<file path="src/rtl/pipe_addsub_pkg.sv">
// -----------------------------------------------------------------------------
// pipe_addsub_pkg
//
// Shared definitions for the pipelined adder/subtractor:
//   seg_width()  - bits handled by each pipeline segment (WIDTH / STAGES)
//   params_ok()  - elaboration-time legality of a WIDTH/STAGES pair
//   full_adder() - the 1-bit full-adder cell the segment adders are built from
// -----------------------------------------------------------------------------
package pipe_addsub_pkg;

    // Width of one carry-chain segment. A zero STAGES is reported by
    // params_ok(); this only avoids a division by zero before that check.
    function automatic int seg_width(input int width, input int stages);
        return (stages > 0) ? (width / stages) : 1;
    endfunction

    // A legal configuration splits the chain into equal, non-empty segments.
    function automatic logic params_ok(input int width, input int stages);
        return (stages >= 1) && (stages <= width) && ((width % stages) == 0);
    endfunction

    // 1-bit full adder cell, returned as {carry_out, sum}.
    function automatic logic [1:0] full_adder(input logic a, input logic b,
                                              input logic ci);
        return {(a & b) | (ci & (a ^ b)), a ^ b ^ ci};
    endfunction

endpackage

</file>
<file path="src/rtl/add_seg.sv">
// -----------------------------------------------------------------------------
// add_seg
//
// Combinational SEG-bit ripple-carry adder made of full-adder cells. One of
// these sits in every pipeline segment of pipe_addsub.
//
// Ports:
//   a, b      [SEG-1:0]  operand slices (b already inverted for subtraction)
//   ci                   carry into bit 0
//   s         [SEG-1:0]  sum slice
//   co                   carry out of the top bit
//   c_msb_in             carry into the top bit; with co it gives signed
//                        overflow when this is the most significant segment
// -----------------------------------------------------------------------------
module add_seg
    import pipe_addsub_pkg::*;
#(
    parameter int SEG = 11
) (
    input  logic [SEG-1:0] a,
    input  logic [SEG-1:0] b,
    input  logic           ci,
    output logic [SEG-1:0] s,
    output logic           co,
    output logic           c_msb_in
);

    // c[i] is the carry into bit i; c[SEG] leaves the segment.
    logic [SEG:0] c;

    assign c[0] = ci;

    for (genvar i = 0; i < SEG; i++) begin : g_bit
        assign {c[i+1], s[i]} = full_adder(a[i], b[i], c[i]);
    end

    assign co       = c[SEG];
    assign c_msb_in = c[SEG-1];

endmodule

</file>
<file path="src/rtl/pipe_addsub.sv">
// -----------------------------------------------------------------------------
// pipe_addsub
//
// Pipelined ripple-carry adder/subtractor. The WIDTH-bit carry chain is cut
// into STAGES equal segments with a register boundary after each segment, so
// the result appears STAGES cycles after the operands are accepted.
//
// Ports:
//   clk, rst_n          clock (rising edge) and asynchronous active-low reset
//   in_valid, in_ready  operand handshake
//   A, B   [WIDTH:1]    operands
//   cin                 carry-in for addition (ignored when sub=1)
//   sub                 0: S = A + B + cin, 1: S = A - B
//   out_valid, out_ready result handshake
//   S      [WIDTH:1]    sum/difference
//   cout                carry out of bit WIDTH (sub=1: 1 means no borrow)
//   ovf                 two's-complement overflow
//
// Handshake: a transfer happens on a rising edge where valid and ready are both
// high. The whole pipeline advances together on en = ~out_valid | out_ready, and
// in_ready is exactly en, so in_ready never depends on in_valid. A source that
// sees in_ready low must keep in_valid and its operands unchanged. S, cout and
// ovf stay frozen while out_valid is high and out_ready is low.
//
// Per stage k the registers hold: the result slices already produced, the
// operand slices still to be consumed (skewed along with the data), the carry
// leaving segment k, and a valid bit. Bubbles travel like data with valid=0 and
// do not overwrite data registers, so outputs keep the last valid result.
// -----------------------------------------------------------------------------
module pipe_addsub
    import pipe_addsub_pkg::*;
#(
    parameter int WIDTH  = 22,
    parameter int STAGES = 2
) (
    input  logic             clk,
    input  logic             rst_n,
    input  logic             in_valid,
    output logic             in_ready,
    input  logic [WIDTH:1]   A,
    input  logic [WIDTH:1]   B,
    input  logic             cin,
    input  logic             sub,
    output logic             out_valid,
    input  logic             out_ready,
    output logic [WIDTH:1]   S,
    output logic             cout,
    output logic             ovf
);

    localparam int SEG = seg_width(WIDTH, STAGES);

    if (!params_ok(WIDTH, STAGES)) begin : g_param_check
        $error("pipe_addsub: WIDTH must be a multiple of STAGES, 1 <= STAGES <= WIDTH");
    end

    // Input conditioning: subtraction is A + ~B + 1.
    logic             en;
    logic [WIDTH-1:0] a_in;
    logic [WIDTH-1:0] b_eff;
    logic             c_eff;

    assign a_in  = A;
    assign b_eff = B ^ {WIDTH{sub}};
    assign c_eff = sub | cin;

    // Stage registers, index k = stage k+1.
    logic [STAGES-1:0][WIDTH-1:0] a_r;
    logic [STAGES-1:0][WIDTH-1:0] b_r;
    logic [STAGES-1:0][WIDTH-1:0] s_r;
    logic [STAGES-1:0]            c_r;
    logic [STAGES-1:0]            v_r;
    logic                         ovf_r;

    // Source of each stage: index 0 is the input port, index k+1 is stage k.
    // Building these as one concatenation keeps the first stage regular.
    logic [STAGES:0][WIDTH-1:0] a_src;
    logic [STAGES:0][WIDTH-1:0] b_src;
    logic [STAGES:0][WIDTH-1:0] s_src;
    logic [STAGES:0]            c_src;
    logic [STAGES:0]            v_src;

    assign a_src = {a_r, a_in};
    assign b_src = {b_r, b_eff};
    assign s_src = {s_r, {WIDTH{1'b0}}};
    assign c_src = {c_r, c_eff};
    assign v_src = {v_r, in_valid};

    // Segment adders.
    logic [STAGES-1:0][SEG-1:0] seg_a;
    logic [STAGES-1:0][SEG-1:0] seg_b;
    logic [STAGES-1:0][SEG-1:0] seg_s;
    logic [STAGES-1:0]          seg_co;
    logic [STAGES-1:0]          seg_cm;

    for (genvar k = 0; k < STAGES; k++) begin : g_seg
        assign seg_a[k] = a_src[k][k*SEG +: SEG];
        assign seg_b[k] = b_src[k][k*SEG +: SEG];

        add_seg #(
            .SEG(SEG)
        ) u_add_seg (
            .a        (seg_a[k]),
            .b        (seg_b[k]),
            .ci       (c_src[k]),
            .s        (seg_s[k]),
            .co       (seg_co[k]),
            .c_msb_in (seg_cm[k])
        );
    end

    // Result word leaving stage k: earlier slices carried forward, slice k new.
    logic [STAGES-1:0][WIDTH-1:0] s_next;

    always_comb begin
        s_next = '0;
        for (int k = 0; k < STAGES; k++) begin
            s_next[k]                = s_src[k];
            s_next[k][k*SEG +: SEG]  = seg_s[k];
        end
    end

    assign en = ~v_r[STAGES-1] | out_ready;

    always_ff @(posedge clk or negedge rst_n) begin
        if (!rst_n) begin
            a_r   <= '0;
            b_r   <= '0;
            s_r   <= '0;
            c_r   <= '0;
            v_r   <= '0;
            ovf_r <= 1'b0;
        end else if (en) begin
            v_r <= v_src[STAGES-1:0];
            for (int k = 0; k < STAGES; k++) begin
                // A bubble moves the valid bit only, leaving the data of the
                // last real result in place.
                if (v_src[k]) begin
                    a_r[k] <= a_src[k];
                    b_r[k] <= b_src[k];
                    s_r[k] <= s_next[k];
                    c_r[k] <= seg_co[k];
                end
            end
            if (v_src[STAGES-1]) begin
                ovf_r <= seg_co[STAGES-1] ^ seg_cm[STAGES-1];
            end
        end
    end

    assign in_ready  = en;
    assign out_valid = v_r[STAGES-1];
    assign S         = s_r[STAGES-1];
    assign cout      = c_r[STAGES-1];
    assign ovf       = ovf_r;

    // Operand slices already consumed, the zero seed of the result word and
    // the inner-segment MSB carries have no reader; they fold into this sink.
    logic unused_bits;
    assign unused_bits = ^{a_src, b_src, s_src, seg_cm};

endmodule

</file>
<file path="config.mk">
export PLATFORM = ihp-sg13g2
export DESIGN_NAME = pipe_addsub
export DESIGN_NICKNAME = d
export VERILOG_FILES = /design/src/rtl/pipe_addsub_pkg.sv /design/src/rtl/add_seg.sv /design/src/rtl/pipe_addsub.sv
export SDC_FILE = /design/constraint.sdc
export NUM_CORES = 1
export LEC_CHECK = 0
export BUFFER_PORTS_ARGS = -buffer_cell sg13g2_buf_2
export CAP_MARGIN = 20
export CORE_MARGIN = 20
export CORE_UTILIZATION = 50
export CTS_CLUSTER_SIZE = 5
export DETAILED_ROUTE_END_ITERATION = 8
export GPL_TIMING_DRIVEN = 0
export PLACE_DENSITY = 0.82
export REMOVE_ABC_BUFFERS = 1
export SYNTH_ARGS = -nofsm -noshare
export SYNTH_HDL_FRONTEND = slang
export SYNTH_HIERARCHICAL = 1
export SYNTH_SLANG_ARGS = --single-unit
</file>
<file path="constraint.sdc">
create_clock -name clk -period 2.3 [get_ports clk]
set_input_delay 0.46 -clock clk [delete_from_list [all_inputs] [get_ports clk]]
set_output_delay 0.46 -clock clk [all_outputs]
set_load 0.01 [all_outputs]
</file>
==> flow_summary.json, run 1 <==
{
  "r2r_start": "b_r[11]",
  "finish.utilization_pct": 62.16,
  "peakVddDrop_uv": 5668,
  "die_x_um": 151.5,
  "cts_root_buf": "buf_4",
  "first_global_vias": 2585,
  "finalSetupViolations": 0,
  "cp-start-kind": "input pin",
  "required_ps": 2520,
  "rows": 28,
  "place.port_buffers": 75,
  "critPathCaptureType": "register",
  "fin_skew_ps": 4.618,
  "finalCriticalPeriod_ps": 2052,
  "cts_tree": "built",
  "grt_start_max_net_pins": 17,
  "relSlewSlack_pct": 85.41,
  "postCtsHoldBufs": 0,
  "hold_path.class": "register to register",
  "dieArea_um2": 22960,
  "rrSetupSlack_ps": 270,
  "max_freq_mhz": 487.3,
  "clock_latency_ps": 330,
  "path_cells": "buf_2, buf_4, xor2_1, nor2_2, nor2_1, a221oi_1, buf_2, o21ai_1, nand4_1, buf_2, a21oi_1, a221oi_1, a21oi_1, a21oi_2, xnor2_1, mux2_1",
  "drtIter0Drc": 125,
  "antenna_found_initial": 0,
  "tap_cells": 0,
  "setup_slack_ps": 247.8,
  "routed_wl_um": 11370,
  "hold_end": "v_r[1]",
  "yosys_warnings": 5,
  "whs_path_depth": 2,
  "max_slew.worst_pin.slew_ps": 365.9,
  "layout_common_cells": "78 x buf_2, 60 x dfrbpq_1, 54 x mux2_1, 36 x xnor2_1, 31 x xor2_1",
  "critPathSlowestCell": "xor2_1",
  "globalRouteTotalUtil_pct": 6.894,
  "hold_viol": 0,
  "period_share_pct": 89.22,
  "p_total_mw": 3.853,
  "areaGrowthSynthToFinish_pct": 17.79,
  "path_buf_inv": 4,
  "crit_family": "buffers and inverters",
  "worstPathArrival_ps": 2270,
  "crit_top_cell": "buf_2",
  "rsz0062_at_grt": "false",
  "cts_buffers": 17,
  "drv_cap": 0,
  "layout_commonest_cell": "buf_2",
  "drv_slew": 0,
  "via_per_inst": 5.804,
  "wire_per_inst_um": 26.88,
  "dp_hpwl_um": 8909,
  "r2r-end": "ovf",
  "critPathMaxFanout": 8,
  "holdCritStartpoint": "v_r[0]",
  "slowest_delay_ps": 210,
  "outcome": "finished with violations",
  "start_util_pct": 52.77,
  "drive_above_1_share_pct": 26.24,
  "r2r_cells": 12,
  "ant_nets": 0,
  "setup_tns_ps": 0,
  "path_class": "input pin to register",
  "leakage_nw": 328.4,
  "clock_sinks": 60,
  "fp.coreArea_um2": 11790,
  "drv_fanout": 1,
  "violations": "fanout limit",
  "dp_slack_ps": -525.9,
  "grt_pass1_wl_um": 17510,
  "die_height_um": 151.5,
  "cts_max_path_buffers": 2,
  "netlist_area_um2": 6220,
  "drtPass1Iterations": 5,
  "p_per_area_nw_per_um2": 525.8,
  "layout.nets": 471,
  "synth.avg_cell_area_um2": 20.06,
  "boundaryPins": 76,
  "synthCells": 310,
  "grt.overflow.total": 0,
  "drcViolationCount": 0,
  "gp_congestion": 0.5447,
  "cts.reportedPaths.clkPinSlew_ps": 30,
  "vias": 2455,
  "antenna_cells": 0,
  "htreeDepth": 4
}
## per-layer routing
metal	GRT usage, %	wire length, um	share of wire [%]
Metal2	16.64	6002	53
Metal3	11.52	5266	46
Metal4	0	100	0.88
Metal5	0	0	0
## where the power goes
| part | switching [mW] | total (mW) | internal (mW) |
|---|---|---|---|
| sequential | 0.164 | 2.07 | 1.91 |
| clock | 0.294 | 0.823 | 0.528 |
| combinational | 0.419 | 0.959 | 0.540 |
## sequential cells by signal (all words and copies together) (netlist names)
name / count
v_r: 2
S: 22
s_next: 11
ovf: 1
c_r: 2
a_r: 11
b_r: 11
## repair_timing
action,4_1_cts,5_1_grt
endpoints found under the setup margin,3,3
pin swaps,1,2
gates resized for setup,1,2
setup buffers,1,1
endpoints found under the hold margin,0,0
## cell type report
type | count | area [um2]
Clock inverter | 4 | 21.77
Clock buffer | 17 | 391.9
Timing Repair Buffer | 101 | 881.8
Sequential cell | 60 | 2939
Inverter | 10 | 54.43
Multi-Input combinational cell | 231 | 3037
Fill cell | 603 | 4460
## worst max path at each step
| stage | slack, ps | start | end | depth (start not counted) |
|---|---|---|---|---|
| after floorplan | 360 | sub | s_next[32] | 12 |
| after global placement | -260 | sub | s_next[32] | 13 |
| after detailed placement | -530 | sub | s_next[32] | 15 |
| after CTS | 50 | sub | s_next[32] | 16 |
| after global routing | 110 | sub | s_next[32] | 16 |
| final | 250 | sub | s_next[32] | 16 |
## worst reg2reg max path: stages (launching register included)
cell      delay, ps
dfrbpq_1        220
nor2_2           90
nor2_1           60
a221oi_1        330
nor3_1          140
nor3_2          150
nand3_1         140
a221oi_1        190
a21oi_1          80
a21oi_2         120
a21oi_1         130
xor2_1          130
mux2_2          140
## per-stage QoR
step / hold WS, ps / cell area, um2 / cells
floorplan: 282.2 / 6031 / 301
global placement: 292.4 / 6711 / 376
detailed placement: 308.2 / 6893 / 401
CTS: 309.6 / 7317 / 423
global route: 289.0 / 7327 / 423
finish: 311.6 / 7327 / 423
No activity file was read; power rests on OpenSTA's default activity.
==> inputs of run 2 (changes only) <==
==> constraint.sdc (replaced) <==
create_clock -name clk -period 2.3 [get_ports clk]
set_input_delay 0.115 -clock clk [delete_from_list [all_inputs] [get_ports clk]]
set_output_delay 0.115 -clock clk [all_outputs]
set_load 0.01 [all_outputs]
==> flow_summary.json, run 2 (synthesis results as in run 1) <==
{
  "outcome": "finished with violations",
  "violations": "fanout limit",
  "hold_ws_ps": 28.33,
  "grt.overflow.total": 0,
  "crit_family": "buffers and inverters",
  "r2r_start": "b_r[11]",
  "fin_skew_ps": 4.446,
  "path_class": "input pin to register",
  "cts.reportedPaths.clkPinSlew_ps": 30,
  "tap_cells": 0,
  "cp-start-kind": "input pin",
  "layout.nets": 482,
  "layout_commonest_cell": "buf_2",
  "dieArea_um2": 22960,
  "grt_start_max_net_pins": 17,
  "place.port_buffers": 75,
  "gp_congestion": 0.5447,
  "r2r_cells": 12,
  "cp_num_cells": 16,
  "p_switching_mw": 0.8808,
  "path_buf_inv": 4,
  "globalRouteTotalUtil_pct": 6.975,
  "dp_hpwl_um": 8909,
  "internal_power_mw": 2.983,
  "drtPass1Iterations": 4,
  "clock_sinks": 60,
  "areaGrowthSynthToFinish_pct": 20.51,
  "setup_tns_ps": 0,
  "clock_latency_ps": 330,
  "leakage_nw": 321.7,
  "hold_end": "b_r[21]",
  "p_per_area_nw_per_um2": 515.6,
  "cts_tree": "built",
  "wl_metal2_um": 6051,
  "routed.top_layer": "Metal4",
  "antenna_found_initial": 0,
  "r2r-end": "ovf",
  "worstPathArrival_ps": 2250,
  "grt_pass1_wl_um": 17790,
  "power_frac_seq_pct": 53.6,
  "netSwitchingFraction_pct": 22.79,
  "max_freq_mhz": 492.0,
  "wire_per_inst_um": 26.53,
  "fp.coreArea_um2": 11790,
  "boundaryPins": 76,
  "peakVddDrop_uv": 6222,
  "critPathCaptureType": "register",
  "hold_viol": 0,
  "path_cells": "buf_2, buf_1, buf_1, xor2_1, nor2_2, nor2_1, a221oi_1, buf_2, o21ai_1, nand4_1, nand3_1, a221oi_1, a21oi_1, a21oi_2, xnor2_1, mux2_1",
  "first_global_vias": 2639,
  "drcViolationCount": 0,
  "htreeDepth": 4,
  "vias": 2496,
  "power_frac_clock_pct": 21.3,
  "drive_above_1_share_pct": 24.88,
  "die_x_um": 151.5,
  "ant_nets": 0,
  "start_util_pct": 52.77,
  "via_per_inst": 5.751,
  "layout_common_cells": "76 x buf_2, 60 x dfrbpq_1, 54 x mux2_1, 36 x xnor2_1, 31 x xor2_1",
  "nFillCells": 588,
  "cts_max_path_buffers": 2,
  "largest_register_ffs": 22,
  "finalSetupViolations": 0,
  "rows": 28,
  "die_height_um": 151.5,
  "drtIter0Drc": 143,
  "holdCritStartpoint": "B[22]",
  "comb_power_share_pct": 25.1,
  "hold_path.class": "input pin to register",
  "rsz0062_at_grt": "false",
  "dr_wl_metal3_um": 5323,
  "routed_wl_um": 11510,
  "rrSetupSlack_ps": 270,
  "whs_path_depth": 3,
  "drv_slew": 0,
  "cts_root_buf": "buf_4",
  "relSlewSlack_pct": 85.40,
  "cts_buffers": 17,
  "drv_fanout": 1,
  "finalCriticalPeriod_ps": 2033,
  "max_slew.worst_pin.slew_ps": 366.1,
  "critPathMaxFanout": 8,
  "slowest_delay_ps": 290,
  "required_ps": 2520,
  "drv_cap": 0,
  "wl_metal4_um": 138,
  "critPathSlowestCell": "buf_1",
  "period_share_pct": 88.38,
  "antenna_cells": 0,
  "cts-resized-gates": 0
}
==> run 2: cell count changes in the layout (fill, tap and decap cells not counted) <==
cell / before / now
buf_1: 22 / 25
buf_2: 78 / 76
buf_4: 2 / 1
dlygate4sd3_1: 0 / 11
==> run 2: layer usage <==
metal   global-route usage, %  vias to the layer above
Metal1                      -                     1371
Metal2                  16.90                     1090
Metal3                  11.61                       35
Metal4                      0                        0
Metal5                      0                        -
==> run 2: what timing repair did <==
item,in CTS,in global routing
endpoints found under the setup margin,0,3
hold buffers,11,0
setup buffers,0,1
endpoints found under the hold margin,11,0
==> run 2: worst reg2reg max path: cells and delay by family, from the launching register on <==
family,cells,stage delay (ps)
AO/OA/AOI/OAI,5,850
AND/OR/NAND/NOR,5,580
flip-flops,1,220
multiplexers,1,140
XOR/XNOR,1,130
==> run 2: cell type report <==
type	count	area, um2	share of cell area (%)
Clock buffer	17	391.9	5.229
Clock inverter	4	21.77	0.2905
Inverter	10	54.43	0.7262
Multi-Input combinational cell	231	3037	40.52
Sequential cell	60	2939	39.22
Timing Repair Buffer	112	1051	14.02
==> run 2: worst max path at each step <==
stage | from | end | slack [ps]
finish | sub | s_next[32] | 270
detailed placement | sub | s_next[32] | -180
CTS | sub | s_next[32] | 160
floorplan | b_r[11] | ovf | 610
global placement | sub | s_next[32] | 80
global route | sub | s_next[32] | 90
==> run 2: power groups by stage <==
stage	clock [mW]	sequential [mW]	combinational, mW
final	0.823	2.07	0.972
after global placement	0	2.07	0.916
after floorplan	0	2.09	0.591
after global routing	0.883	2.11	1.06
after detailed placement	0	2.08	0.970
after CTS	0.838	2.08	0.982
==> run 2: metrics by stage <==
step | total power [mW] | utilization, % | setup WS, ps | instance area [um2] | instances
floorplan | 2.678 | - | 609.1 | 6031 | 301
global placement | 2.988 | 56.94 | 80.42 | 6711 | 376
detailed placement | 3.049 | 58.48 | -180.9 | 6893 | 401
CTS | 3.895 | 63.52 | 161.7 | 7486 | 433
global route | 4.050 | 63.59 | 86.68 | 7495 | 434
finish | 3.864 | 63.59 | 267.4 | 7495 | 434
==> inputs of run 3 (changes only) <==
==> constraint.sdc (replaced) <==
create_clock -name clk -period 2.3 [get_ports clk]
set_input_delay 0.345 -clock clk [delete_from_list [all_inputs] [get_ports clk]]
set_output_delay 0.345 -clock clk [all_outputs]
set_load 0.01 [all_outputs]
==> flow_summary.json, run 3 (synthesis results as in run 1) <==
{
  "outcome": "finished with violations",
  "violations": "fanout limit",
  "vias": 2436,
  "hold_ws_ps": 206.9,
  "crit_top_cell": "buf_1",
  "p_per_area_nw_per_um2": 525.6,
  "start_util_pct": 52.77,
  "drv_cap": 0,
  "path_buf_inv": 3,
  "clock_sinks": 60,
  "hold_viol": 0,
  "grt.overflow.total": 0,
  "layout_commonest_cell": "buf_2",
  "areaGrowthSynthToFinish_pct": 17.74,
  "cts_max_path_buffers": 2,
  "nFillCells": 606,
  "drv_slew": 0,
  "drcViolationCount": 0,
  "dieArea_um2": 22960,
  "worstPathArrival_ps": 2350,
  "place.port_buffers": 75,
  "fp.coreArea_um2": 11790,
  "finalSetupViolations": 0,
  "cts_tree": "built",
  "grt_start_max_net_pins": 17,
  "required_ps": 2510,
  "finalCriticalPeriod_ps": 2133,
  "via_per_inst": 5.759,
  "multiInputGateArea_um2": 3037,
  "boundaryPins": 76,
  "dp_hpwl_um": 8909,
  "rows": 28,
  "first_global_vias": 2585,
  "largest_register_ffs": 22,
  "die_x_um": 151.5,
  "rsz0062_at_grt": "false",
  "critPathMaxFanout": 8,
  "drtPass1Iterations": 5,
  "max_freq_mhz": 468.9,
  "layout_common_cells": "76 x buf_2, 60 x dfrbpq_1, 54 x mux2_1, 36 x xnor2_1, 31 x xor2_1",
  "htreeDepth": 4,
  "relSlewSlack_pct": 85.41,
  "hold_path.class": "input pin to register",
  "path_class": "input pin to register",
  "slowest_delay_ps": 310,
  "drtIter0Drc": 116,
  "leakage_nw": 327.8,
  "critPathSlowestCell": "buf_1",
  "peakVddDrop_uv": 5632,
  "cts_buffers": 17,
  "drv_fanout": 1,
  "crit_family": "simple AND/OR/NAND/NOR gates",
  "critPathCaptureType": "register",
  "max_slew.worst_pin.slew_ps": 365.9,
  "layout.nets": 471,
  "fin_skew_ps": 4.501,
  "ant_nets": 0,
  "globalRouteTotalUtil_pct": 6.894,
  "cp-start-kind": "input pin",
  "layout.area.seq_um2": 2939,
  "cts_root_buf": "buf_4",
  "antenna_found_initial": 0,
  "setup_tns_ps": 0,
  "tap_cells": 0,
  "dp_slack_ps": -410.9,
  "grt_pass1_wl_um": 17510,
  "die_height_um": 151.5,
  "wire_per_inst_um": 26.89,
  "cts.reportedPaths.clkPinSlew_ps": 30,
  "routed_wl_um": 11370,
  "gp_congestion": 0.5447,
  "antenna_cells": 0,
  "drive_above_1_share_pct": 25.77,
  "period_share_pct": 92.73,
  "clock_latency_ps": 330,
  "postCtsHoldBufs": 0,
  "setup_slack_ps": 167.2,
  "path_cells": "buf_2, buf_1, buf_1, xor2_1, and2_1, or3_1, a21o_1, nand4_1, nand3_1, a221oi_1, a21oi_1, a21oi_2, xnor2_1, mux2_1"
}
-- run 3: cell type report --
class | count | area share (%)
multi-input cells | 231 | 41.48
flip-flops and latches | 60 | 40.14
repair buffers | 101 | 11.99
clock buffers | 17 | 5.352
inverters | 10 | 0.7433
clock inverters | 4 | 0.2973
-- run 3: path summary, 6_finish.rpt --
path	from	endpoint	slack, ps	cells past startpoint
min in group asynchronous	rst_n	s_next[24]	380	2
max	sub	s_next[32]	170	14
max in group asynchronous	rst_n	a_r[13]	1360	4
min	A[17]	a_r[16]	210	2
max reg2reg	b_r[11]	ovf	270	12
min reg2reg	v_r[0]	v_r[1]	310	2
-- run 3: repair_timing --
action                                  in CTS  in global routing
setup buffers                                0                  1
pin swaps                                    0                  2
gates resized for setup                      1                  1
endpoints found under the setup margin       2                  3
-- run 3: metal layers --
layer,part of all wire (%),GRT usage [%],wire (um)
Metal2,53,16.64,6020
Metal3,46,11.52,5250
Metal5,0,0,0
Metal4,0.90,0,102
-- run 3: through the flow --
stage | cell area [um2] | std cells | util [%] | power (mW)
after floorplan | 6031 | 301 | - | 2.678
after global placement | 6711 | 376 | 56.94 | 2.988
after detailed placement | 6893 | 401 | 58.48 | 3.049
after CTS | 7308 | 422 | 62.01 | 3.884
after global routing | 7323 | 423 | 62.13 | 4.036
final | 7323 | 423 | 62.13 | 3.849
-- run 3: report_power, final --
group,total [mW],internal (mW),switching [mW]
Combinational,0.957,0.539,0.418
Sequential,2.07,1.91,0.162
Clock,0.823,0.528,0.295
